This design was run with modified .lib files in place of the original ASAP7 PDK's. Gate delays, capacitances and power were changed (see the excerpt below), so these are not the results of the original ASAP7. The PDK's .lef, .gds and wire RC files are unchanged.

[config.mk]
export PLATFORM = asap7
export DESIGN_NAME = serial_add_seq
export DESIGN_NICKNAME = d
export VERILOG_FILES = /design/src/rtl/serial_add_seq.sv
export SDC_FILE = /design/constraint.sdc
export NUM_CORES = 1
export LEC_CHECK = 0
export BUFFER_PORTS_ARGS = -buffer_cell BUFx4_ASAP7_75t_R
export CORE_MARGIN = 2.5
export CORE_UTILIZATION = 55
export CORNER = WC
export CTS_CLUSTER_SIZE = 10
export DETAILED_ROUTE_END_ITERATION = 8
export HOLD_SLACK_MARGIN = 10.0
export PLACE_DENSITY = 0.79
export SYNTH_ARGS = -nofsm -noshare
export SYNTH_HDL_FRONTEND = slang
export SYNTH_SLANG_ARGS = --single-unit
export TNS_END_PERCENT = 30
export WC_NLDM_LIB_FILES = /design/modified/asap7sc7p5t_AO_RVT_SS_nldm_211120.lib /design/modified/asap7sc7p5t_INVBUF_RVT_SS_nldm_220122.lib /design/modified/asap7sc7p5t_OA_RVT_SS_nldm_211120.lib /design/modified/asap7sc7p5t_SIMPLE_RVT_SS_nldm_211120.lib /design/modified/asap7sc7p5t_SEQ_RVT_SS_nldm_220123.lib
[constraint.sdc]
# times in ps, capacitances in fF
create_clock -name clk_i -period 375 [get_ports clk_i]
set_clock_uncertainty 5 [all_clocks]
set_input_delay 0 -clock clk_i [delete_from_list [all_inputs] [get_ports clk_i]]
set_output_delay 0 -clock clk_i [all_outputs]
set_load 2 [all_outputs]
[src/rtl/serial_add_seq.sv]
// Bit-serial add/subtract sequencer. One full-adder cell processes the operands
// LSB first, one bit per clock, with the carry recirculated through a flop.

module serial_add_fa (
    input  logic a_i,
    input  logic b_i,
    input  logic c_i,
    output logic s_o,
    output logic c_o
);
    assign s_o = a_i ^ b_i ^ c_i;
    assign c_o = (a_i & b_i) | (a_i & c_i) | (b_i & c_i);
endmodule

module serial_add_seq #(
    parameter int WIDTH = 8
) (
    input  logic             clk_i,
    input  logic             rst_i,
    input  logic             start_i,
    input  logic             sub_i,
    input  logic             cin_i,
    input  logic [WIDTH-1:0] a_i,
    input  logic [WIDTH-1:0] b_i,
    output logic             in_ready_o,
    output logic             busy_o,
    output logic             done_o,
    output logic [WIDTH-1:0] sum_o,
    output logic             cout_o,
    output logic             ovf_o
);
    localparam int CW = $clog2(WIDTH);

    // state  | meaning
    // IDLE   | waiting for start; operands captured on the accepting edge
    // RUN    | one bit per cycle through the adder cell, LSB first
    // DONE   | one-cycle result-valid pulse, then back to IDLE
    typedef enum logic [1:0] {
        S_IDLE = 2'd0,
        S_RUN  = 2'd1,
        S_DONE = 2'd2
    } state_t;

    state_t           state_q;
    logic [WIDTH-1:0] shift_a_q;
    logic [WIDTH-1:0] shift_b_q;
    logic [WIDTH-1:0] res_q;
    logic [WIDTH-1:0] res_d;
    logic [CW-1:0]    cnt_q;
    logic [CW-1:0]    cnt_d;
    logic             carry_q;
    logic             cmsb_q;
    logic [WIDTH-1:0] sum_q;
    logic             cout_q;
    logic             ovf_q;

    logic fa_s;
    logic fa_c;
    logic last_bit;
    logic msb_in_bit;

    serial_add_fa u_fa (
        .a_i (shift_a_q[0]),
        .b_i (shift_b_q[0]),
        .c_i (carry_q),
        .s_o (fa_s),
        .c_o (fa_c)
    );

    assign res_d      = {fa_s, res_q[WIDTH-1:1]};
    assign cnt_d      = cnt_q + CW'(1);
    assign last_bit   = (cnt_q == CW'(WIDTH - 1));
    assign msb_in_bit = (cnt_q == CW'(WIDTH - 2));

    always_ff @(posedge clk_i or posedge rst_i) begin
        if (rst_i) begin
            state_q   <= S_IDLE;
            shift_a_q <= '0;
            shift_b_q <= '0;
            res_q     <= '0;
            cnt_q     <= '0;
            carry_q   <= 1'b0;
            cmsb_q    <= 1'b0;
            sum_q     <= '0;
            cout_q    <= 1'b0;
            ovf_q     <= 1'b0;
        end else begin
            case (state_q)
                S_IDLE: begin
                    if (start_i) begin
                        // Subtract as A + ~B + 1; cin is ignored for subtract.
                        shift_a_q <= a_i;
                        shift_b_q <= sub_i ? ~b_i : b_i;
                        carry_q   <= sub_i ? 1'b1 : cin_i;
                        cnt_q     <= '0;
                        res_q     <= '0;
                        state_q   <= S_RUN;
                    end
                end
                S_RUN: begin
                    shift_a_q <= shift_a_q >> 1;
                    shift_b_q <= shift_b_q >> 1;
                    res_q     <= res_d;
                    carry_q   <= fa_c;
                    cnt_q     <= cnt_d;
                    // Carry out of bit WIDTH-2 is the carry into the MSB.
                    if (msb_in_bit) begin
                        cmsb_q <= fa_c;
                    end
                    if (last_bit) begin
                        sum_q   <= res_d;
                        cout_q  <= fa_c;
                        ovf_q   <= cmsb_q ^ fa_c;
                        state_q <= S_DONE;
                    end
                end
                S_DONE: begin
                    state_q <= S_IDLE;
                end
                default: begin
                    state_q <= S_IDLE;
                end
            endcase
        end
    end

    assign in_ready_o = (state_q == S_IDLE);
    assign busy_o     = (state_q == S_RUN) || (state_q == S_DONE);
    assign done_o     = (state_q == S_DONE);
    assign sum_o      = sum_q;
    assign cout_o     = cout_q;
    assign ovf_o      = ovf_q;

endmodule

[asap7_excerpts/config.mk]
# From asap7/config.mk (excerpt)
# A value set with ?= is a default, which the design's own settings replace.
export DONT_USE_CELLS          = *x1p*_ASAP7* *xp*_ASAP7*
export DONT_USE_CELLS          += SDF* ICG*
export PLACE_DENSITY ?= 0.60
export MIN_ROUTING_LAYER       ?= M2
export MIN_CLK_ROUTING_LAYER   ?= M4
export MAX_ROUTING_LAYER       ?= M7
[asap7_excerpts/tech.lef]
# From asap7/lef/asap7_tech_1x_201209.lef (excerpt)
LAYER M1
  TYPE ROUTING ;
  DIRECTION VERTICAL ;
  PITCH 0.036 ;
  WIDTH 0.018 ;
END M1
LAYER M2
  TYPE ROUTING ;
  DIRECTION HORIZONTAL ;
  WIDTH 0.018 ;
  PITCH 0.045 0.036 ;
END M2
LAYER M3
  TYPE ROUTING ;
  DIRECTION VERTICAL ;
  PITCH 0.036 ;
  WIDTH 0.018 ;
END M3
LAYER M4
  TYPE ROUTING ;
  DIRECTION HORIZONTAL ;
  PITCH 0.048 ;
  WIDTH 0.024 ;
END M4
LAYER M5
  TYPE ROUTING ;
  DIRECTION VERTICAL ;
  PITCH 0.048 ;
  WIDTH 0.024 ;
END M5
LAYER M6
  TYPE ROUTING ;
  DIRECTION HORIZONTAL ;
  PITCH 0.064 ;
  WIDTH 0.032 ;
END M6
LAYER M7
  TYPE ROUTING ;
  DIRECTION VERTICAL ;
  PITCH 0.064 ;
  WIDTH 0.032 ;
  TYPE ROUTING ;
  DIRECTION VERTICAL ;
END M7
# From asap7/lef/asap7sc7p5t_28_R_1x_220121a.lef (excerpt)
SITE asap7sc7p5t
  CLASS CORE ;
  SIZE 0.054 BY 0.270 ;
END asap7sc7p5t
[asap7_excerpts/setRC.tcl]
# From asap7/setRC.tcl (excerpt)
# Resistance in kohm and capacitance in fF, per um of wire. Final timing uses extracted values instead.
set_layer_rc -layer M2 -resistance 4.62311E-02 -capacitance 1.84542E-01
set_layer_rc -layer M3 -resistance 3.63251E-02 -capacitance 1.53955E-01
set_layer_rc -layer M4 -resistance 2.03083E-02 -capacitance 1.89434E-01
set_layer_rc -layer M5 -resistance 1.93005E-02 -capacitance 1.71593E-01
set_layer_rc -layer M6 -resistance 1.18619E-02 -capacitance 1.76146E-01
set_layer_rc -layer M7 -resistance 1.25311E-02 -capacitance 1.47030E-01
set_wire_rc -signal -resistance 3.23151E-02 -capacitance 1.73323E-01
set_wire_rc -clock -resistance 5.13971E-02 -capacitance 1.44549E-01
[asap7_excerpts/modified/cells.lib]
/* Modified .lib (not the original ASAP7 values) */
/* An excerpt, not the whole library; the values are the modified ones that the flow read. It holds,
   for a selection of cell families, the type with the most instances after synthesis of the first
   run. Some cells of the worst setup path after layout of the first run are included. Delay tables
   are given for some arcs of that path, cut to the rows and columns near its slews and loads. Of an
   arc's conditions, only those that set its delay on the path are kept. The other tables are
   samples, cut to their first index points. All files have the units and conditions of the first.
   Everything else is left out. */
/* /design/modified/asap7sc7p5t_AO_RVT_SS_nldm_211120.lib (modified) */
library (asap7sc7p5t_AO_RVT_SS_nldm_211120) {
  delay_model : table_lookup;
  capacitive_load_unit (1,ff);
  leakage_power_unit : "1pW";
  time_unit : "1ps";
  voltage_unit : "1V";
  nom_voltage : 0.63;
  lu_table_template (delay_template_7x7_x1) {
    variable_1 : input_net_transition;
    variable_2 : total_output_net_capacitance;
  }
  cell (AO21x1_ASAP7_75t_R) {
    area : 0.08748;
    leakage_power () {
      value : 989.253;
    }
    pin (Y) {
      direction : output;
      function : "(A1 * A2) + (B)";
      max_capacitance : 46.08;
      timing () {
        related_pin : "A1";
        timing_sense : positive_unate;
        timing_type : combinational;
        cell_rise (delay_template_7x7_x1) {
          index_1 ("5, 10");
          index_2 ("0.72, 1.44, 2.88");
          values ( \
            "16.6807, 20.2302, 26.7698", \
            "17.5343, 21.0859, 27.6246" \
          );
        }
      }
    }
    pin (A1) {
      direction : input;
      capacitance : 0.540231;
      rise_capacitance : 0.540231;
      fall_capacitance : 0.532413;
    }
    pin (A2) {
      direction : input;
      capacitance : 0.554665;
      rise_capacitance : 0.554415;
      fall_capacitance : 0.554665;
    }
    pin (B) {
      direction : input;
      capacitance : 0.555598;
      rise_capacitance : 0.551608;
      fall_capacitance : 0.555598;
    }
  }
}
/* /design/modified/asap7sc7p5t_INVBUF_RVT_SS_nldm_220122.lib (modified) */
library (asap7sc7p5t_INVBUF_RVT_SS_nldm_211120) {
  lu_table_template (delay_template_7x7_x1) {
    variable_1 : input_net_transition;
    variable_2 : total_output_net_capacitance;
  }
  power_lut_template (power_template_7x7_x1) {
    variable_1 : input_transition_time;
    variable_2 : total_output_net_capacitance;
  }
  cell (BUFx2_ASAP7_75t_R) {
    area : 0.0729;
    leakage_power () {
      value : 1885.9;
    }
    pin (Y) {
      direction : output;
      function : "A";
      max_capacitance : 92.16;
      timing () {
        related_pin : "A";
        timing_sense : positive_unate;
        timing_type : combinational;
        cell_rise (delay_template_7x7_x1) {
          index_1 ("5, 10");
          index_2 ("1.44, 2.88, 5.76");
          values ( \
            "19.2816, 23.4668, 31.0987", \
            "20.7803, 24.9842, 32.5376" \
          );
        }
      }
    }
    pin (A) {
      direction : input;
      capacitance : 0.511565;
      rise_capacitance : 0.511565;
      fall_capacitance : 0.511439;
    }
  }
  cell (INVx1_ASAP7_75t_R) {
    area : 0.04374;
    leakage_power () {
      value : 374.794;
    }
    pin (Y) {
      direction : output;
      function : "!A";
      max_capacitance : 46.08;
      timing () {
        related_pin : "A";
        timing_sense : negative_unate;
        timing_type : combinational;
        cell_rise (delay_template_7x7_x1) {
          index_1 ("10, 20, 40");
          index_2 ("1.44, 2.88, 5.76");
          values ( \
            "12.8116, 20.0391, 34.3985", \
            "15.6225, 22.8662, 37.2087", \
            "20.9244, 28.7865, 43.1705" \
          );
        }
      }
      internal_power () {
        related_pin : "A";
        rise_power (power_template_7x7_x1) {
          index_1 ("5, 10, 20");
          index_2 ("0.72, 1.44, 2.88");
          values ( \
            "0.0699912, 0.0710717, 0.0718398", \
            "0.0679904, 0.0695305, 0.0704359", \
            "0.0656979, 0.0667627, 0.0678973" \
          );
        }
      }
    }
    pin (A) {
      direction : input;
      capacitance : 0.729245;
      rise_capacitance : 0.729245;
      fall_capacitance : 0.728421;
    }
  }
}
/* /design/modified/asap7sc7p5t_OA_RVT_SS_nldm_211120.lib (modified) */
library (asap7sc7p5t_OA_RVT_SS_nldm_211120) {
  lu_table_template (delay_template_7x7_x1) {
    variable_1 : input_net_transition;
    variable_2 : total_output_net_capacitance;
  }
  power_lut_template (power_template_7x7_x1) {
    variable_1 : input_transition_time;
    variable_2 : total_output_net_capacitance;
  }
  cell (OA21x2_ASAP7_75t_R) {
    area : 0.10206;
    leakage_power () {
      value : 1497.41;
    }
    pin (Y) {
      direction : output;
      function : "(A1 * B) + (A2 * B)";
      max_capacitance : 92.16;
      timing () {
        related_pin : "B";
        timing_sense : positive_unate;
        timing_type : combinational;
        when : "(A1 * !A2)";
        cell_rise (delay_template_7x7_x1) {
          index_1 ("40, 80");
          index_2 ("1.44, 2.88");
          values ( \
            "46.2156, 52.8746", \
            "55.7078, 62.5609" \
          );
        }
      }
      internal_power () {
        related_pin : "B";
        when : "(!A1 * A2)";
        rise_power (power_template_7x7_x1) {
          index_1 ("5, 10");
          index_2 ("1.44, 2.88");
          values ( \
            "0.170691, 0.178189", \
            "0.168303, 0.175537" \
          );
        }
      }
    }
    pin (A1) {
      direction : input;
      capacitance : 0.610476;
      rise_capacitance : 0.604914;
      fall_capacitance : 0.610476;
    }
    pin (A2) {
      direction : input;
      capacitance : 0.64608;
      rise_capacitance : 0.64608;
      fall_capacitance : 0.645153;
    }
    pin (B) {
      direction : input;
      capacitance : 0.632614;
      rise_capacitance : 0.632614;
      fall_capacitance : 0.625401;
    }
  }
}
/* /design/modified/asap7sc7p5t_SIMPLE_RVT_SS_nldm_211120.lib (modified) */
library (asap7sc7p5t_SIMPLE_RVT_SS_nldm_211120) {
  lu_table_template (delay_template_7x7_x1) {
    variable_1 : input_net_transition;
    variable_2 : total_output_net_capacitance;
  }
  cell (AND3x1_ASAP7_75t_R) {
    area : 0.08748;
    leakage_power () {
      value : 1251.47;
    }
    pin (Y) {
      direction : output;
      function : "(A * B * C)";
      max_capacitance : 46.08;
      timing () {
        related_pin : "A";
        timing_sense : positive_unate;
        timing_type : combinational;
        cell_rise (delay_template_7x7_x1) {
          index_1 ("5, 10");
          index_2 ("0.72, 1.44, 2.88");
          values ( \
            "30.7448, 36.3378, 46.0407", \
            "31.9054, 37.4653, 47.196" \
          );
        }
      }
    }
    pin (A) {
      direction : input;
      capacitance : 0.554155;
      rise_capacitance : 0.552516;
      fall_capacitance : 0.554155;
    }
    pin (B) {
      direction : input;
      capacitance : 0.516244;
      rise_capacitance : 0.516244;
      fall_capacitance : 0.507004;
    }
    pin (C) {
      direction : input;
      capacitance : 0.515446;
      rise_capacitance : 0.515446;
      fall_capacitance : 0.50442;
    }
  }
  cell (FAx1_ASAP7_75t_R) {
    area : 0.20412;
    leakage_power () {
      value : 2126.81;
    }
    pin (CON) {
      direction : output;
      function : "(!A * !B) + (!A * !CI) + (!B * !CI)";
      max_capacitance : 46.08;
    }
    pin (SN) {
      direction : output;
      function : "(A * B * !CI) + (A * !B * CI) + (!A * B * CI) + (!A * !B * !CI)";
      max_capacitance : 46.08;
      timing () {
        related_pin : "CI";
        timing_sense : non_unate;
        timing_type : combinational;
        cell_fall (delay_template_7x7_x1) {
          index_1 ("20, 40");
          index_2 ("2.88, 5.76, 11.52");
          values ( \
            "140.089, 237.186, 430.014", \
            "146.469, 243.707, 436.534" \
          );
        }
      }
    }
    pin (A) {
      direction : input;
      capacitance : 2.11859;
      rise_capacitance : 2.11859;
      fall_capacitance : 2.11443;
    }
    pin (B) {
      direction : input;
      capacitance : 2.31811;
      rise_capacitance : 2.31683;
      fall_capacitance : 2.31811;
    }
    pin (CI) {
      direction : input;
      capacitance : 1.75909;
      rise_capacitance : 1.75329;
      fall_capacitance : 1.75909;
    }
  }
  cell (NAND2x1_ASAP7_75t_R) {
    area : 0.08748;
    leakage_power () {
      value : 662.935;
    }
    pin (Y) {
      direction : output;
      function : "(!A) + (!B)";
      max_capacitance : 46.08;
      timing () {
        related_pin : "A";
        timing_sense : negative_unate;
        timing_type : combinational;
        cell_rise (delay_template_7x7_x1) {
          index_1 ("160, 320");
          index_2 ("0.72, 1.44");
          values ( \
            "36.7118, 44.327", \
            "50.2359, 60.5114" \
          );
        }
      }
    }
    pin (A) {
      direction : input;
      capacitance : 1.12838;
      rise_capacitance : 1.12838;
      fall_capacitance : 1.08875;
    }
    pin (B) {
      direction : input;
      capacitance : 1.12782;
      rise_capacitance : 1.12771;
      fall_capacitance : 1.12782;
    }
  }
  cell (NOR2x1_ASAP7_75t_R) {
    area : 0.08748;
    leakage_power () {
      value : 797.993;
    }
    pin (Y) {
      direction : output;
      function : "(!A * !B)";
      max_capacitance : 46.08;
      timing () {
        related_pin : "A";
        timing_sense : negative_unate;
        timing_type : combinational;
        cell_rise (delay_template_7x7_x1) {
          index_1 ("5, 10, 20");
          index_2 ("0.72, 1.44, 2.88");
          values ( \
            "9.76129, 13.0164, 19.4554", \
            "10.9038, 14.183, 20.6485", \
            "12.8815, 16.1853, 22.6901" \
          );
        }
      }
    }
    pin (A) {
      direction : input;
      capacitance : 0.864989;
      rise_capacitance : 0.840045;
      fall_capacitance : 0.864989;
    }
    pin (B) {
      direction : input;
      capacitance : 0.879202;
      rise_capacitance : 0.879202;
      fall_capacitance : 0.877617;
    }
  }
  cell (OR3x1_ASAP7_75t_R) {
    area : 0.08748;
    leakage_power () {
      value : 1177.71;
    }
    pin (Y) {
      direction : output;
      function : "(A) + (B) + (C)";
      max_capacitance : 46.08;
      timing () {
        related_pin : "A";
        timing_sense : positive_unate;
        timing_type : combinational;
        cell_rise (delay_template_7x7_x1) {
          index_1 ("5, 10");
          index_2 ("0.72, 1.44");
          values ( \
            "23.486, 29.4358", \
            "25.6151, 31.5942" \
          );
        }
      }
    }
    pin (A) {
      direction : input;
      capacitance : 0.538195;
      rise_capacitance : 0.538195;
      fall_capacitance : 0.53747;
    }
    pin (B) {
      direction : input;
      capacitance : 0.500685;
      rise_capacitance : 0.494223;
      fall_capacitance : 0.500685;
    }
    pin (C) {
      direction : input;
      capacitance : 0.501196;
      rise_capacitance : 0.49244;
      fall_capacitance : 0.501196;
    }
  }
  cell (TIEHIx1_ASAP7_75t_R) {
    area : 0.04374;
    leakage_power () {
      value : 1.01567;
    }
    pin (H) {
      direction : output;
      function : "1";
    }
  }
  cell (XNOR2x2_ASAP7_75t_R) {
    area : 0.16038;
    leakage_power () {
      value : 3181.56;
    }
    pin (Y) {
      direction : output;
      function : "(A * B) + (!A * !B)";
      max_capacitance : 92.16;
      timing () {
        related_pin : "A";
        timing_sense : positive_unate;
        timing_type : combinational;
        when : "B";
        cell_rise (delay_template_7x7_x1) {
          index_1 ("5, 10");
          index_2 ("1.44, 2.88");
          values ( \
            "35.7707, 42.3723", \
            "37.2553, 43.8591" \
          );
        }
      }
    }
    pin (A) {
      direction : input;
      capacitance : 0.811972;
      rise_capacitance : 0.811239;
      fall_capacitance : 0.811972;
    }
    pin (B) {
      direction : input;
      capacitance : 0.772912;
      rise_capacitance : 0.772912;
      fall_capacitance : 0.696283;
    }
  }
}
/* /design/modified/asap7sc7p5t_SEQ_RVT_SS_nldm_220123.lib (modified) */
library (asap7sc7p5t_SEQ_RVT_SS_nldm_220123) {
  lu_table_template (delay_template_7x7) {
    variable_1 : input_net_transition;
    variable_2 : total_output_net_capacitance;
  }
  power_lut_template (passive_power_template_7x1) {
    variable_1 : input_transition_time;
  }
  cell (DFFASRHQNx1_ASAP7_75t_R) {
    area : 0.37908;
    leakage_power () {
      value : 4284.7;
    }
    pin (QN) {
      direction : output;
      function : "IQN";
      max_capacitance : 46.08;
      timing () {
        related_pin : "CLK";
        timing_sense : non_unate;
        timing_type : rising_edge;
        cell_fall (delay_template_7x7) {
          index_1 ("20, 40, 80");
          index_2 ("0.72, 1.44, 2.88");
          values ( \
            "59.2565, 65.7085, 75.5088", \
            "64.0212, 70.4725, 80.2794", \
            "71.622, 78.0983, 87.906" \
          );
        }
      }
    }
    pin (CLK) {
      direction : input;
      capacitance : 0.520778;
      rise_capacitance : 0.520778;
      fall_capacitance : 0.520075;
      internal_power () {
        when : "(!D * !RESETN * !SETN * !QN)";
        rise_power (passive_power_template_7x1) {
          index_1 ("5, 10, 20");
          values ( \
            "0.295053, 0.292867, 0.289406" \
          );
        }
      }
    }
    pin (D) {
      direction : input;
      capacitance : 0.633373;
      rise_capacitance : 0.633373;
      fall_capacitance : 0.626032;
    }
    pin (RESETN) {
      direction : input;
      capacitance : 0.84483;
      rise_capacitance : 0.84483;
      fall_capacitance : 0.841279;
    }
    pin (SETN) {
      direction : input;
      capacitance : 1.23169;
      rise_capacitance : 1.23169;
      fall_capacitance : 1.23108;
    }
    ff (IQN,IQNN) {
      clear : "!SETN";
      clocked_on : "CLK";
      next_state : "!D";
      preset : "!RESETN";
    }
  }
}
The following results are with the modified .lib, not the original.
# --- The excerpt's cells in the synthesized netlist of the first run ---
synth_cell_usage:
  columns: ["lib_cell", "count", "area_um2"]
  rows:
  - ["DFFASRHQNx1", 40, 15.163]
  - ["INVx1", 34, 1.487]
  - ["OA21x2", 14, 1.429]
  - ["NAND2x1", 11, 0.962]
  - ["OR3x1", 10, 0.875]
  - ["AO21x1", 8, 0.700]
  - ["BUFx2", 8, 0.583]
  - ["XNOR2x2", 5, 0.802]
  - ["AND3x1", 5, 0.437]
  - ["NOR2x1", 2, 0.175]
  - ["FAx1", 1, 0.204]
  - ["TIEHIx1", 1, 0.044]
  - ["types not in the excerpt (17)", 51, 6.648]
  - ["all cells", 190, 29.510]

# --- Cell delays on the worst setup path of the routed design of the first run ---
# Extracted parasitics: loads include the wires, and delays are computed at the effective capacitance, not at the whole load.
layout_launch:
  kind: "reg-to-reg"
  launch_clk_at_ps: 65.1
layout_arcs:
  columns: ["lib_cell", "pins", "edge_in_out", "wire_delay_in_ps", "input_transition_ps", "load_cap_fF", "arc_delay_ps"]
  rows:
  - ["DFFASRHQNx1", "CLK to QN", "rise to fall", 0.0, 51.8, 2.26, 78.2]
  - ["INVx1", "A to Y", "fall to rise", 0.3, 37.7, 2.01, 23.3]
  - ["FAx1", "CI to SN", "rise to fall", 0.3, 30.0, 3.21, 152.7]
  - ["NAND2x1", "A to Y", "fall to rise", 0.5, 172.5, 0.72, 37.7]
  - ["OA21x2", "B to Y", "rise to rise", 0.1, 40.4, 0.67, 42.8]
layout_capture:
  arrival_ps: 401.0
  required_time_ps: 417.3
  setup_slack_ps: 16.3

The following results are with the modified .lib, not the original.
==> metrics.sh, run 1 <==
YOSYS_MOST_USED_DFF='DFFASRHQNx1_ASAP7_75t_R'
GRT_FIRST_PASS_WIRELENGTH_UM=940
SYN_AREA_UM2=29.5
DIE_HEIGHT_UM=12.3
RSZ0062_AT_GRT='false'
STATUS='completed'
HTREE_NUM_LEVELS=2
CRIT_PATH_END='sum_o[7]$_DFFE_PP0P_'
DRT-M2-WL_UM=193
REG2REG_TO='sum_o[7]$_DFFE_PP0P_'
SYN-MEAN-INSTANCE-AREA_UM2=0.155
CLKTRANSATPATHREGS_PS=52
REQUIRED_PS=417
POST_SYNTH_INST_COUNT=190
GLOBALROUTEOVERFLOWTOTAL=0
POSTSYNTHREGISTERBITS=40
DETAILED_PLACE_HPWL_UM=421
MAXIMUM_NUMBER_OF_PINS_ON_ONE_NET_BEFORE_GLOBAL_ROUTE_REPAIR=41
CLOCKPOWERSHARE=0.089
CRITICAL_PATH_CELL_COUNT=4
SYNTH_TOP_CELL_BY_AREA='DFFASRHQNx1_ASAP7_75t_R'
CTS_MAX_PATH_BUFFERS=2
WORST_SLEW_MARGIN_REL=0.256
CAP_VIOLATIONS=0
NUMBER_OF_DRC_MARKERS_IN_ITERATION_0=55
CTS_INSERTED_BUFFERS=5
START_OF_THE_WORST_REGISTER_TO_REGISTER_PATH='shift_a_q[0]$_DFFE_PP0P_'
DETAIL_ROUTE.WL_PER_CELL_UM=1.68
POSTLAYOUTSETUPSLACKWORST_PS=16.3
WORST_PIN_SLEW_PS=238
DRT-PASS1-ITER-COUNT=4
WL_M3_UM=266
DESIGN.DIE.AREA_UM2=152
CTS.REPAIR_TIMING.SETUP_BUFFER_COUNT=0
WORST_HOLD_PATH_TYPE='in2reg'
BOUNDARYPINS=34
ROUTED_WIRELENGTH_UM=575
SWITCHING_SHARE=0.344
AREA_GROWTH_SYN_TO_FIN_PCT=28.4
POST_SYNTH_MAIN_AREA_CONTRIBUTORS='DFFASRHQNx1_ASAP7_75t_R 51%, INVx1_ASAP7_75t_R 5.0%, OA21x2_ASAP7_75t_R 4.8%'
DETAILED_ROUTE_VIAS_PER_INSTANCE=6.19
SYNTHARSTFLOPSHARE=1.00
CTS_TREE='done'
TIMING.CRITICAL_PATH.FROM_TYPE='flop'
NUM_VIAS=2117
TIMING_HOLD_VIOLATIONS_FINAL=0
TOTALNEGATIVESETUPSLACK_PS=0
IO_BUFFERS=33
FLOORPLAN.CORE_AREA_UM2=50.8
WORSTSETUPPATHTYPE='reg2reg'
CHIPWIDTH_UM=12.3
FIRST_GLOBAL_VIAS=1967
GRT_UTIL_ALL_LAYERS=0.0477
DRTANTENNAVIOLNETS=0
RR_WORST_DEPTH=4
TIMING.CRITICAL_PATH.BUF_INV=1
MIN_PERIOD_PS=359
SYNTHESIS.YOSYS.WARNINGS=1
SEQ_AREA_FRAC_SYNTH=0.514
FMAXACHIEVABLE_MHz=2790
YOSYSMOSTFREQUENTCELL='DFFASRHQNx1_ASAP7_75t_R'
DETAILROUTE.WIRELENGTH.M4_UM=82
CRIT_PATH_TOP_DELAY_CELL='FAx1_ASAP7_75t_R'
SYNTH_LARGEST_TYPE_AREA_FRACTION=0.514
CRITICAL_PATH.ENDPOINT_TYPE='flop'
CORE.ROWCOUNT=26
SWITCHING_POWER_uW=206
CLOCK-SINKS=40
SEQUENTIALPOWERSHARE=0.437
P_INT_uW=392
DRT_DRC_VIOLATIONS_LEFT=0
POWER_DENSITY_nW_PER_UM2=15800
INITIAL_CORE_UTIL=0.581
VDD_DROP_MAX_mV=4.05
SETUP-VIOLATIONS-FINAL=0
PLACE.GP.CONGESTION=0.517
WORST_PATH_LARGEST_CELL_DELAY_PS=153
PLACE_WS_PS=25.8
FINAL_NETS=311
DRIVE_ABOVE_1_SHARE=0.403
SYNTHDISTINCTLIBCELLS=29
PWR-SHARE-COMB=0.474
CLKLATENCYLATEPIN_PS=66
PERIOD_SHARE=0.957
SYNTH.CELLS.MOST_FREQUENT='40 x DFFASRHQNx1_ASAP7_75t_R, 34 x INVx1_ASAP7_75t_R, 14 x OA21x2_ASAP7_75t_R, 11 x NAND2x1_ASAP7_75t_R, 10 x OR3x1_ASAP7_75t_R'
CLOCK-ROOT-BUFFER='BUFx2_ASAP7_75t_R'
CRITICAL_PATH.TOP_DELAY_FAMILY='adder cells'
WORST_SETUP_PATH_STARTPOINT='shift_a_q[0]$_DFFE_PP0P_'
CP.ARRIVAL_PS=401
TIMING.CRITICAL_PATH.CELLS='INVx1 > FAx1 > NAND2x1 > OA21x2'
ANTENNA_DIODE_INSTANCE_COUNT=0
CRIT_FANOUT=2
LEAKAGEPOWER_nW=299
REPORT.FINAL.SLEW_VIOL_COUNT=0
REG2REG_SLACK_PS=16
-- cell families (layout without fill, tap and decap cells) --
family / count (synthesis) / count (layout) / synth area share
adder cells (fa/ha/maj): 1 / 1 / 0.00692
XOR/XNOR: 9 / 9 / 0.0489
AO/OA/AOI/OAI: 56 / 56 / 0.225
flip-flops: 40 / 40 / 0.514
buffers and inverters: 46 / 107 / 0.0889
other: 1 / 40 / 0.00148
AND/OR/NAND/NOR: 37 / 37 / 0.115
-- power groups by stage --
| stage | Clock (mW) | Sequential (mW) | Combinational (mW) |
|---|---|---|---|
| 6_report | 0.0532 | 0.261 | 0.283 |
| 5_1_grt | 0.0558 | 0.264 | 0.298 |
| 3_5_place_dp | 0 | 0.265 | 0.275 |
| 2_1_floorplan | 0 | 0.261 | 0.224 |
| 3_3_place_gp | 0 | 0.264 | 0.272 |
| 4_1_cts | 0.0537 | 0.261 | 0.284 |
-- how the worst min path moves through the flow --
stage / start / end / cells after the start
after detailed placement: shift_a_q[2]$_DFFE_PP0P_ / shift_a_q[2]$_DFFE_PP0P_ / 1
after global placement: shift_a_q[2]$_DFFE_PP0P_ / shift_a_q[2]$_DFFE_PP0P_ / 1
after global routing: a_i[4] / shift_a_q[4]$_DFFE_PP0P_ / 5
after CTS: b_i[7] / shift_b_q[7]$_DFFE_PP0P_ / 4
final: a_i[4] / shift_a_q[4]$_DFFE_PP0P_ / 5
after floorplan: cin_i / carry_q$_DFFE_PP0P_ / 3
-- per-stage QoR --
stage               area (um^2)  power, mW  instances   util  hold WS [ps]
floorplan                  31.2      0.485        229      -          21.9
global placement           35.6      0.536        311  0.701          49.2
detailed placement         35.6      0.540        311  0.701          50.2
CTS                        37.8      0.599        341  0.745          10.2
global route               37.9      0.617        342  0.746          10.1
finish                     37.9      0.597        342  0.746          12.4
-- layer usage --
| layer | track usage | vias up | part of all wire |
|---|---|---|---|
| M3 | 0.0896 | 157 | 0.46 |
| M4 | 0.0245 | 26 | 0.14 |
| M2 | 0.102 | 1144 | 0.34 |
| M7 | 0 | - | 0 |
| M6 | 0 | 0 | 0 |
| M1 | - | 790 | - |
| M5 | 0.0185 | 0 | 0.057 |
-- layout by cell type, fill, tap and decap left out, types with 7 or more instances in the layout --
| cell | netlist | routed |
|---|---|---|
| AO21x1_ASAP7_75t_R | 8 | 8 |
| AOI21x1_ASAP7_75t_R | 7 | 7 |
| BUFx2_ASAP7_75t_R | 8 | 35 |
| BUFx4_ASAP7_75t_R | 0 | 33 |
| DFFASRHQNx1_ASAP7_75t_R | 40 | 40 |
| INVx1_ASAP7_75t_R | 34 | 33 |
| NAND2x1_ASAP7_75t_R | 11 | 11 |
| OA211x2_ASAP7_75t_R | 7 | 7 |
| OA21x2_ASAP7_75t_R | 14 | 14 |
| OAI22x1_ASAP7_75t_R | 7 | 7 |
| OR3x1_ASAP7_75t_R | 10 | 10 |
| TIEHIx1_ASAP7_75t_R | 1 | 40 |
-- flip-flops by register name, indices dropped and copies added (netlist names) --
name and count:
shift_a_q 8, shift_b_q 8, sum_o 8, res_q 7, cnt_q 3, state_q 2, carry_q 1, cmsb_q 1
cout_o 1, ovf_o 1
-- area by class of cell --
cell class | count | area, um^2
Timing Repair Buffer | 64 | 5.64
Multi-Input combinational cell | 103 | 11.7
Sequential cell | 40 | 15.2
Inverter | 35 | 1.56
Clock buffer | 5 | 0.365
Tie cell | 40 | 1.75
Tap cell | 52 | 1.52
Clock inverter | 3 | 0.219
Fill cell | 255 | 12.9
-- timing repair --
action                    in CTS  in global routing
hold endpoints to repair      58                  1
resized for setup              0                  0
hold buffers                  22                  1
-- worst reg2reg max path: stages, from the launching register on --
cell	delay (ps)
DFFASRHQNx1_ASAP7_75t_R	78
INVx1_ASAP7_75t_R	24
FAx1_ASAP7_75t_R	153
NAND2x1_ASAP7_75t_R	38
OA21x2_ASAP7_75t_R	43
No activity file was read; power rests on OpenSTA's default activity.
==> run 2, diff against run 1 <==
PLACE_DENSITY = 0.76   (was 0.79)
The following results are with the modified .lib, not the original.
==> metrics.sh, run 2 (synthesis results as in run 1) <==
STATUS='completed'
CAP_VIOLATIONS=0  # unchanged
RR_WORST_DEPTH=5  # +1
WORST_SLEW_MARGIN_REL=0.252  # -0.00445
REPORT.FINAL.SLEW_VIOL_COUNT=0  # unchanged
MOSTFREQUENTLAYOUTCELLS='40 x DFFASRHQNx1_ASAP7_75t_R, 40 x TIEHIx1_ASAP7_75t_R, 39 x BUFx2_ASAP7_75t_R'
MIN_PATH_CELLS=5  # unchanged
POSTLAYOUTSETUPSLACKWORST_PS=38.7  # +22.4 ps
FILLCELLCOUNT=253  # -0.78%
CTS_TREE='done'
REQUIRED_PS=434  # +16 ps
LAYOUTNONFILLERINSTCOUNT=346  # +1.2%
CLOCK-SINKS=40  # unchanged
CTS_MAX_PATH_BUFFERS=2  # unchanged
CORE.ROWCOUNT=26  # unchanged
AREA_USED_BY_MULTI_INPUT_COMBINATIONAL_LOGIC_UM2=11.7  # unchanged
NUMPLACEDINSTANCES=312  # +0.32%
DETAILED_PLACE_HPWL_UM=402  # -4.5%
DETAILED_ROUTE_VIAS_PER_INSTANCE=6.13  # -1.0%
POWER_DENSITY_nW_PER_UM2=15700  # -0.27%
PLACE.GP.CONGESTION=0.542  # +4.9%
IO_BUFFERS=33  # unchanged
SEQCELLAREA_UM2=15.2  # unchanged
DESIGN.DIE.AREA_UM2=152  # unchanged
LEAKAGEPOWER_nW=305  # +2.0%
NUM_VIAS=2120  # +0.14%
TIMING.CRITICAL_PATH.CELLS='INVx2 > OA21x2 > BUFx3 > OA222x2 > INVx1'
AREA_GROWTH_SYN_TO_FIN_PCT=29.6
FINAL_NETS=315  # +1.3%
WORST_HOLD_PATH_TYPE='in2reg'
MIN_PERIOD_PS=336  # -22.4 ps
DIE_HEIGHT_UM=12.3  # unchanged
SETUP-VIOLATIONS-FINAL=0  # unchanged
LAYOUT_UTILIZATION=0.753  # +0.00717
TIMING.CRITICAL_PATH.FROM_TYPE='flop'
CLKTRANSATPATHREGS_PS=53  # about the same
RSZ0062_AT_GRT='false'
DRTANTENNAVIOLNETS=0  # unchanged
GRT_UTIL_ALL_LAYERS=0.0466  # -0.00114
CP.ARRIVAL_PS=395  # -6 ps
HTREE_NUM_LEVELS=2  # unchanged
INITIAL_CORE_UTIL=0.581  # unchanged
DRIVE_ABOVE_1_SHARE=0.412  # +0.00812
MAXIMUM_NUMBER_OF_PINS_ON_ONE_NET_BEFORE_GLOBAL_ROUTE_REPAIR=41  # unchanged
ANTENNA_DIODE_INSTANCE_COUNT=0  # unchanged
NUMBER_OF_DRC_MARKERS_IN_ITERATION_0=105  # +91%
WORST_PIN_SLEW_PS=239  # +1.42 ps
CHIPWIDTH_UM=12.3  # unchanged
ROUTED_WIRELENGTH_UM=553  # -3.8%
CLOCK-ROOT-BUFFER='BUFx2_ASAP7_75t_R'
GLOBALROUTEOVERFLOWTOTAL=0  # unchanged
CRIT_FANOUT=14  # +12
DRT_DRC_VIOLATIONS_LEFT=0  # unchanged
VDD_DROP_MAX_mV=4.03  # -0.63%
DRT-PASS1-ITER-COUNT=4  # unchanged
FMAXACHIEVABLE_MHz=2970  # +6.7%
WORST_PATH_LARGEST_CELL_DELAY_PS=86  # -67 ps
CLKLATENCYLATEPIN_PS=67  # about the same
PERIOD_SHARE=0.897  # -0.0598
CTS_INSERTED_BUFFERS=5  # unchanged
BOUNDARYPINS=34  # unchanged
GRT_FIRST_PASS_WIRELENGTH_UM=929  # -1.2%
FLOORPLAN.CORE_AREA_UM2=50.8  # unchanged
CRITICAL_PATH.ENDPOINT_TYPE='flop'
TIMING_HOLD_VIOLATIONS_FINAL=0  # unchanged
WORSTSETUPPATHTYPE='reg2reg'
DETAIL_ROUTE.WL_PER_CELL_UM=1.60  # -4.9%
CRIT_PATH_TOP_DELAY_CELL='DFFASRHQNx1_ASAP7_75t_R'
TOTALNEGATIVESETUPSLACK_PS=0  # unchanged
PLACE_WS_PS=46.6  # +20.8 ps
FIRST_GLOBAL_VIAS=1931  # -1.8%
## run 2: repair_timing
action | CTS | global route
gates resized for setup | 0 | 0
setup buffers | 0 | 0
endpoints found under the setup margin | 0 | 0
endpoints found under the hold margin | 58 | 1
hold buffers | 25 | 1
## run 2: worst max-delay path, delay by kind of cell (launching register included)
kind	cells	cell delay (ps)
compound gates	2	141
buf+inv	3	99
flops	1	86
## run 2: routing by layer
metal,GRT usage,wire length (um),vias up
M7,0,0,-
M6,0,0,0
M5,0.0164,30,0
M4,0.0205,66,27
M3,0.0920,270,149
M2,0.0986,185,1146
M1,-,-,798
## run 2: area by class of cell
cell class,count,share of cell area
tie cells,40,0.0457
clock inverters,2,0.00457
well taps,52,0.0396
repair buffers,68,0.155
clock buffers,6,0.0126
flip-flops and latches,40,0.396
multi-input cells,103,0.305
inverters,35,0.0408
## run 2: metrics by stage
step / total power [mW] / hold WS, ps / area (um^2)
floorplan: 0.485 / 21.9 / 31.2
global placement: 0.537 / 49.9 / 35.7
detailed placement: 0.540 / 50.8 / 35.7
CTS: 0.603 / 10.1 / 38.2
global route: 0.622 / 11.1 / 38.3
finish: 0.602 / 10.2 / 38.3
## run 2: final timing paths
check,startpoint,end,slack [ps]
worst max-delay path,state_q[0]$_DFFE_PP0P_,shift_b_q[0]$_DFFE_PP0P_,39
worst min-delay path,a_i[4],shift_a_q[4]$_DFFE_PP0P_,10
worst max register to register,state_q[0]$_DFFE_PP0P_,shift_b_q[0]$_DFFE_PP0P_,39
worst min register to register,shift_a_q[5]$_DFFE_PP0P_,shift_a_q[5]$_DFFE_PP0P_,49
max in group asynchronous,rst_i,shift_b_q[0]$_DFFE_PP0P_,296
min in group asynchronous,rst_i,sum_o[1]$_DFFE_PP0P_,21
## run 2: report_power, final
group | leakage (nW) | total [mW] | internal (mW) | switching [mW]
Combinational | 198 | 0.286 | 0.153 | 0.133
Sequential | 99.1 | 0.258 | 0.225 | 0.0333
Clock | 8.10 | 0.0573 | 0.0187 | 0.0387
Total | 305 | 0.602 | 0.397 | 0.205
==> run 3, diff against run 2 <==
CTS_BUF_LIST = BUFx4_ASAP7_75t_R   (was not set)
SYNTH_HIERARCHICAL = 1   (was not set)
SYNTH_MINIMUM_KEEP_SIZE = 0   (was not set)
The following results are with the modified .lib, not the original.
==> metrics.sh, run 3 <==
CLKLATENCYLATEPIN_PS=65  # -2 ps
YOSYS_MOST_USED_DFF='DFFASRHQNx1_ASAP7_75t_R'
MIN_PATH_CELLS=4  # -1
CLOCK-ROOT-BUFFER='BUFx4_ASAP7_75t_R'
FLOORPLAN.CORE_AREA_UM2=50.8  # unchanged
SYNTH.CELLS.MOST_FREQUENT='40 x DFFASRHQNx1_ASAP7_75t_R, 32 x INVx1_ASAP7_75t_R, 14 x OA21x2_ASAP7_75t_R, 10 x NAND2x1_ASAP7_75t_R, 10 x OR3x1_ASAP7_75t_R'
CRITICAL_PATH.ENDPOINT_TYPE='flop'
WORST_HOLD_PATH_TYPE='in2reg'
PLACE.GP.CONGESTION=0.532  # -1.9%
AREA_GROWTH_SYN_TO_FIN_PCT=26.8
RR_WORST_DEPTH=5  # unchanged
SYNTHESIS.YOSYS.WARNINGS=33  # +32
POST_SYNTH_INST_COUNT=185  # -2.6%
BOUNDARYPINS=34  # unchanged
DRT-PASS1-ITER-COUNT=2  # -2
TIMING_HOLD_VIOLATIONS_FINAL=0  # unchanged
REPORT.FINAL.SLEW_VIOL_COUNT=0  # unchanged
DRT-M2-WL_UM=198  # +7.0%
GRT_UTIL_ALL_LAYERS=0.0445  # -0.00208
CORE.ROWCOUNT=26  # unchanged
SYN_AREA_UM2=29.3  # -0.84%
SYNTHARSTFLOPSHARE=1.00  # unchanged
CAP_VIOLATIONS=0  # unchanged
NUMBER_OF_DRC_MARKERS_IN_ITERATION_0=104  # -0.95%
CTS_INSERTED_BUFFERS=5  # unchanged
CLKTRANSATPATHREGS_PS=34  # -19 ps
DPL_CELL_AREA_UM2=35.4  # -0.73%
FMAXACHIEVABLE_MHz=2910  # -2.2%
TIMING.CRITICAL_PATH.FROM_TYPE='flop'
CTS_TREE='done'
DRT_DRC_VIOLATIONS_LEFT=0  # unchanged
NUM_VIAS=1954  # -7.8%
IO_BUFFERS=33  # unchanged
INITIAL_CORE_UTIL=0.576  # -0.00488
DETAILED_PLACE_HPWL_UM=394  # -2.0%
CP.ARRIVAL_PS=382  # -13 ps
MAXIMUM_NUMBER_OF_PINS_ON_ONE_NET_BEFORE_GLOBAL_ROUTE_REPAIR=41  # unchanged
CTS_REPAIR_RESIZE_COUNT=0  # unchanged
CTS.REPAIR_TIMING.SETUP_BUFFER_COUNT=0  # unchanged
RSZ0062_AT_GRT='false'
DETAILROUTE.WIRELENGTH.M4_UM=56  # -15%
HOLDCRITSTARTPOINT='b_i[5]'
HTREE_NUM_LEVELS=2  # unchanged
STATUS='completed'
PLACE_WS_PS=38.3  # -8.38 ps
WORST_SETUP_PATH_STARTPOINT='cnt_q[2]$_DFFE_PP0P_'
ANTENNA_DIODE_INSTANCE_COUNT=0  # unchanged
POST-ROUTE-CELL-AREA_UM2=37.1  # -3.0%
DRIVE_ABOVE_1_SHARE=0.411  # -0.000656
POWER_DENSITY_nW_PER_UM2=16800  # +6.9%
GRT_FIRST_PASS_WIRELENGTH_UM=884  # -4.8%
SYN-MEAN-INSTANCE-AREA_UM2=0.158  # +1.8%
POSTSYNTHREGISTERBITS=40  # unchanged
CHIPWIDTH_UM=12.3  # -0.24%
FIRST_GLOBAL_VIAS=1836  # -4.9%
MOSTFREQUENTLAYOUTCELLS='40 x DFFASRHQNx1_ASAP7_75t_R, 40 x TIEHIx1_ASAP7_75t_R, 38 x BUFx4_ASAP7_75t_R'
GLOBALROUTEOVERFLOWTOTAL=0  # unchanged
DRTANTENNAVIOLNETS=0  # unchanged
SETUP-VIOLATIONS-FINAL=0  # unchanged
CTS_MAX_PATH_BUFFERS=2  # unchanged
MIN_PERIOD_PS=344  # +7.56 ps
TOTAL_POWER_uW=623  # +3.6%
WORSTSETUPPATHTYPE='reg2reg'
SYNTHDISTINCTLIBCELLS=30  # +3.4%
TOTALNEGATIVESETUPSLACK_PS=0  # unchanged
CRIT_FANOUT=17  # +3
SYNTH_TOP_CELL_BY_AREA='DFFASRHQNx1_ASAP7_75t_R'
WORST_PIN_SLEW_PS=245  # +5.15 ps
REQUIRED_PS=413  # -20 ps
LEAKAGEPOWER_nW=295  # -3.4%
CTS_HOLD_BUFFERS=12  # -52%
YOSYSMOSTFREQUENTCELL='DFFASRHQNx1_ASAP7_75t_R'
DIE_HEIGHT_UM=12.3  # -0.24%
VDD_DROP_MAX_mV=4.45  # +10%
WORST_SLEW_MARGIN_REL=0.235  # -0.0161
DETAIL_ROUTE.WL_PER_CELL_UM=1.57  # -1.5%
POST_SYNTH_MAIN_AREA_CONTRIBUTORS='DFFASRHQNx1_ASAP7_75t_R 52%, XNOR2x2_ASAP7_75t_R 4.9%, OA21x2_ASAP7_75t_R 4.9%'
ROUTED_WIRELENGTH_UM=515  # -6.9%
DESIGN.DIE.AREA_UM2=151  # -0.49%
SYNTH_LARGEST_TYPE_AREA_FRACTION=0.518  # +0.00435
WL_M3_UM=233  # -14%
FINAL_NETS=296  # -6.0%
DETAILED_ROUTE_VIAS_PER_INSTANCE=5.98  # -2.5%
SEQ_AREA_FRAC_SYNTH=0.518  # +0.00435
POSTLAYOUTSETUPSLACKWORST_PS=31.2  # -7.56 ps
PERIOD_SHARE=0.917  # +0.0202
CLOCK-SINKS=40  # unchanged
START_OF_THE_WORST_REGISTER_TO_REGISTER_PATH='cnt_q[2]$_DFFE_PP0P_'
## run 3: cell types whose count changed in the layout (fill, tap and decap cells not counted), sizes merged, moves of 2 or more
cell	change
XOR2	-4
INV	+2
AND3	-4
OA222	+2
NOR2	-2
OR2	+2
XNOR2	+4
BUF	-16
AO21	-2
## run 3: cell type report
type | instances | area, um^2
Inverter | 36 | 1.74
Tie cell | 40 | 1.75
Clock inverter | 3 | 0.262
Sequential cell | 40 | 15.2
Fill cell | 290 | 13.7
Multi-Input combinational cell | 98 | 11.3
Tap cell | 52 | 1.52
Timing Repair Buffer | 53 | 4.84
Clock buffer | 5 | 0.510
## run 3: path summary, 6_finish.rpt
kind | to | slack (ps)
min | shift_b_q[5]$_DFFE_PP0P_ | 13
max | ovf_o$_DFFE_PP0P_ | 31
min reg2reg | shift_a_q[3]$_DFFE_PP0P_ | 51
min in group asynchronous | sum_o[1]$_DFFE_PP0P_ | 22
max reg2reg | ovf_o$_DFFE_PP0P_ | 31
max in group asynchronous | shift_b_q[0]$_DFFE_PP0P_ | 291
## run 3: kinds of logic after synthesis
family	after synthesis	share of synthesized area
AO/OA/AOI/OAI	55	0.226
XOR/XNOR	9	0.0493
adder cells (fa/ha/maj)	1	0.00698
buffers and inverters	46	0.0937
flip-flops	40	0.518
other	1	0.00149
AND/OR/NAND/NOR	33	0.104
## run 3: power by group
| group | switching, mW | internal (mW) |
|---|---|---|
| logic | 0.136 | 0.159 |
| registers | 0.0338 | 0.229 |
| clock network | 0.0401 | 0.0248 |
| total | 0.210 | 0.413 |
## run 3: worst max-delay path, cell delays in order, from the launching register on
cell and delay (ps):
DFFASRHQNx1_ASAP7_75t_R 80, OR4x2_ASAP7_75t_R 105, OR2x6_ASAP7_75t_R 64, INVx6_ASAP7_75t_R 22, AND2x2_ASAP7_75t_R 31, AO21x1_ASAP7_75t_R 15
## run 3: routing by layer
metal  vias to the layer above  part of all wire  GRT usage
M5                           0             0.052     0.0159
M6                           0                 0          0
M1                         753                 -          -
M7                           -                 0          0
M2                        1077              0.38     0.0984
M4                          22              0.11     0.0254
M3                         102              0.45     0.0791
## run 3: per-stage QoR
stage / hold WS (ps) / util / cells
2_1_floorplan: 34.1 / - / 224
3_3_place_gp: 49.8 / 0.698 / 307
3_5_place_dp: 50.6 / 0.698 / 307
4_1_cts: 11.2 / 0.730 / 327
5_1_grt: 11.4 / 0.730 / 327
6_report: 12.6 / 0.730 / 327
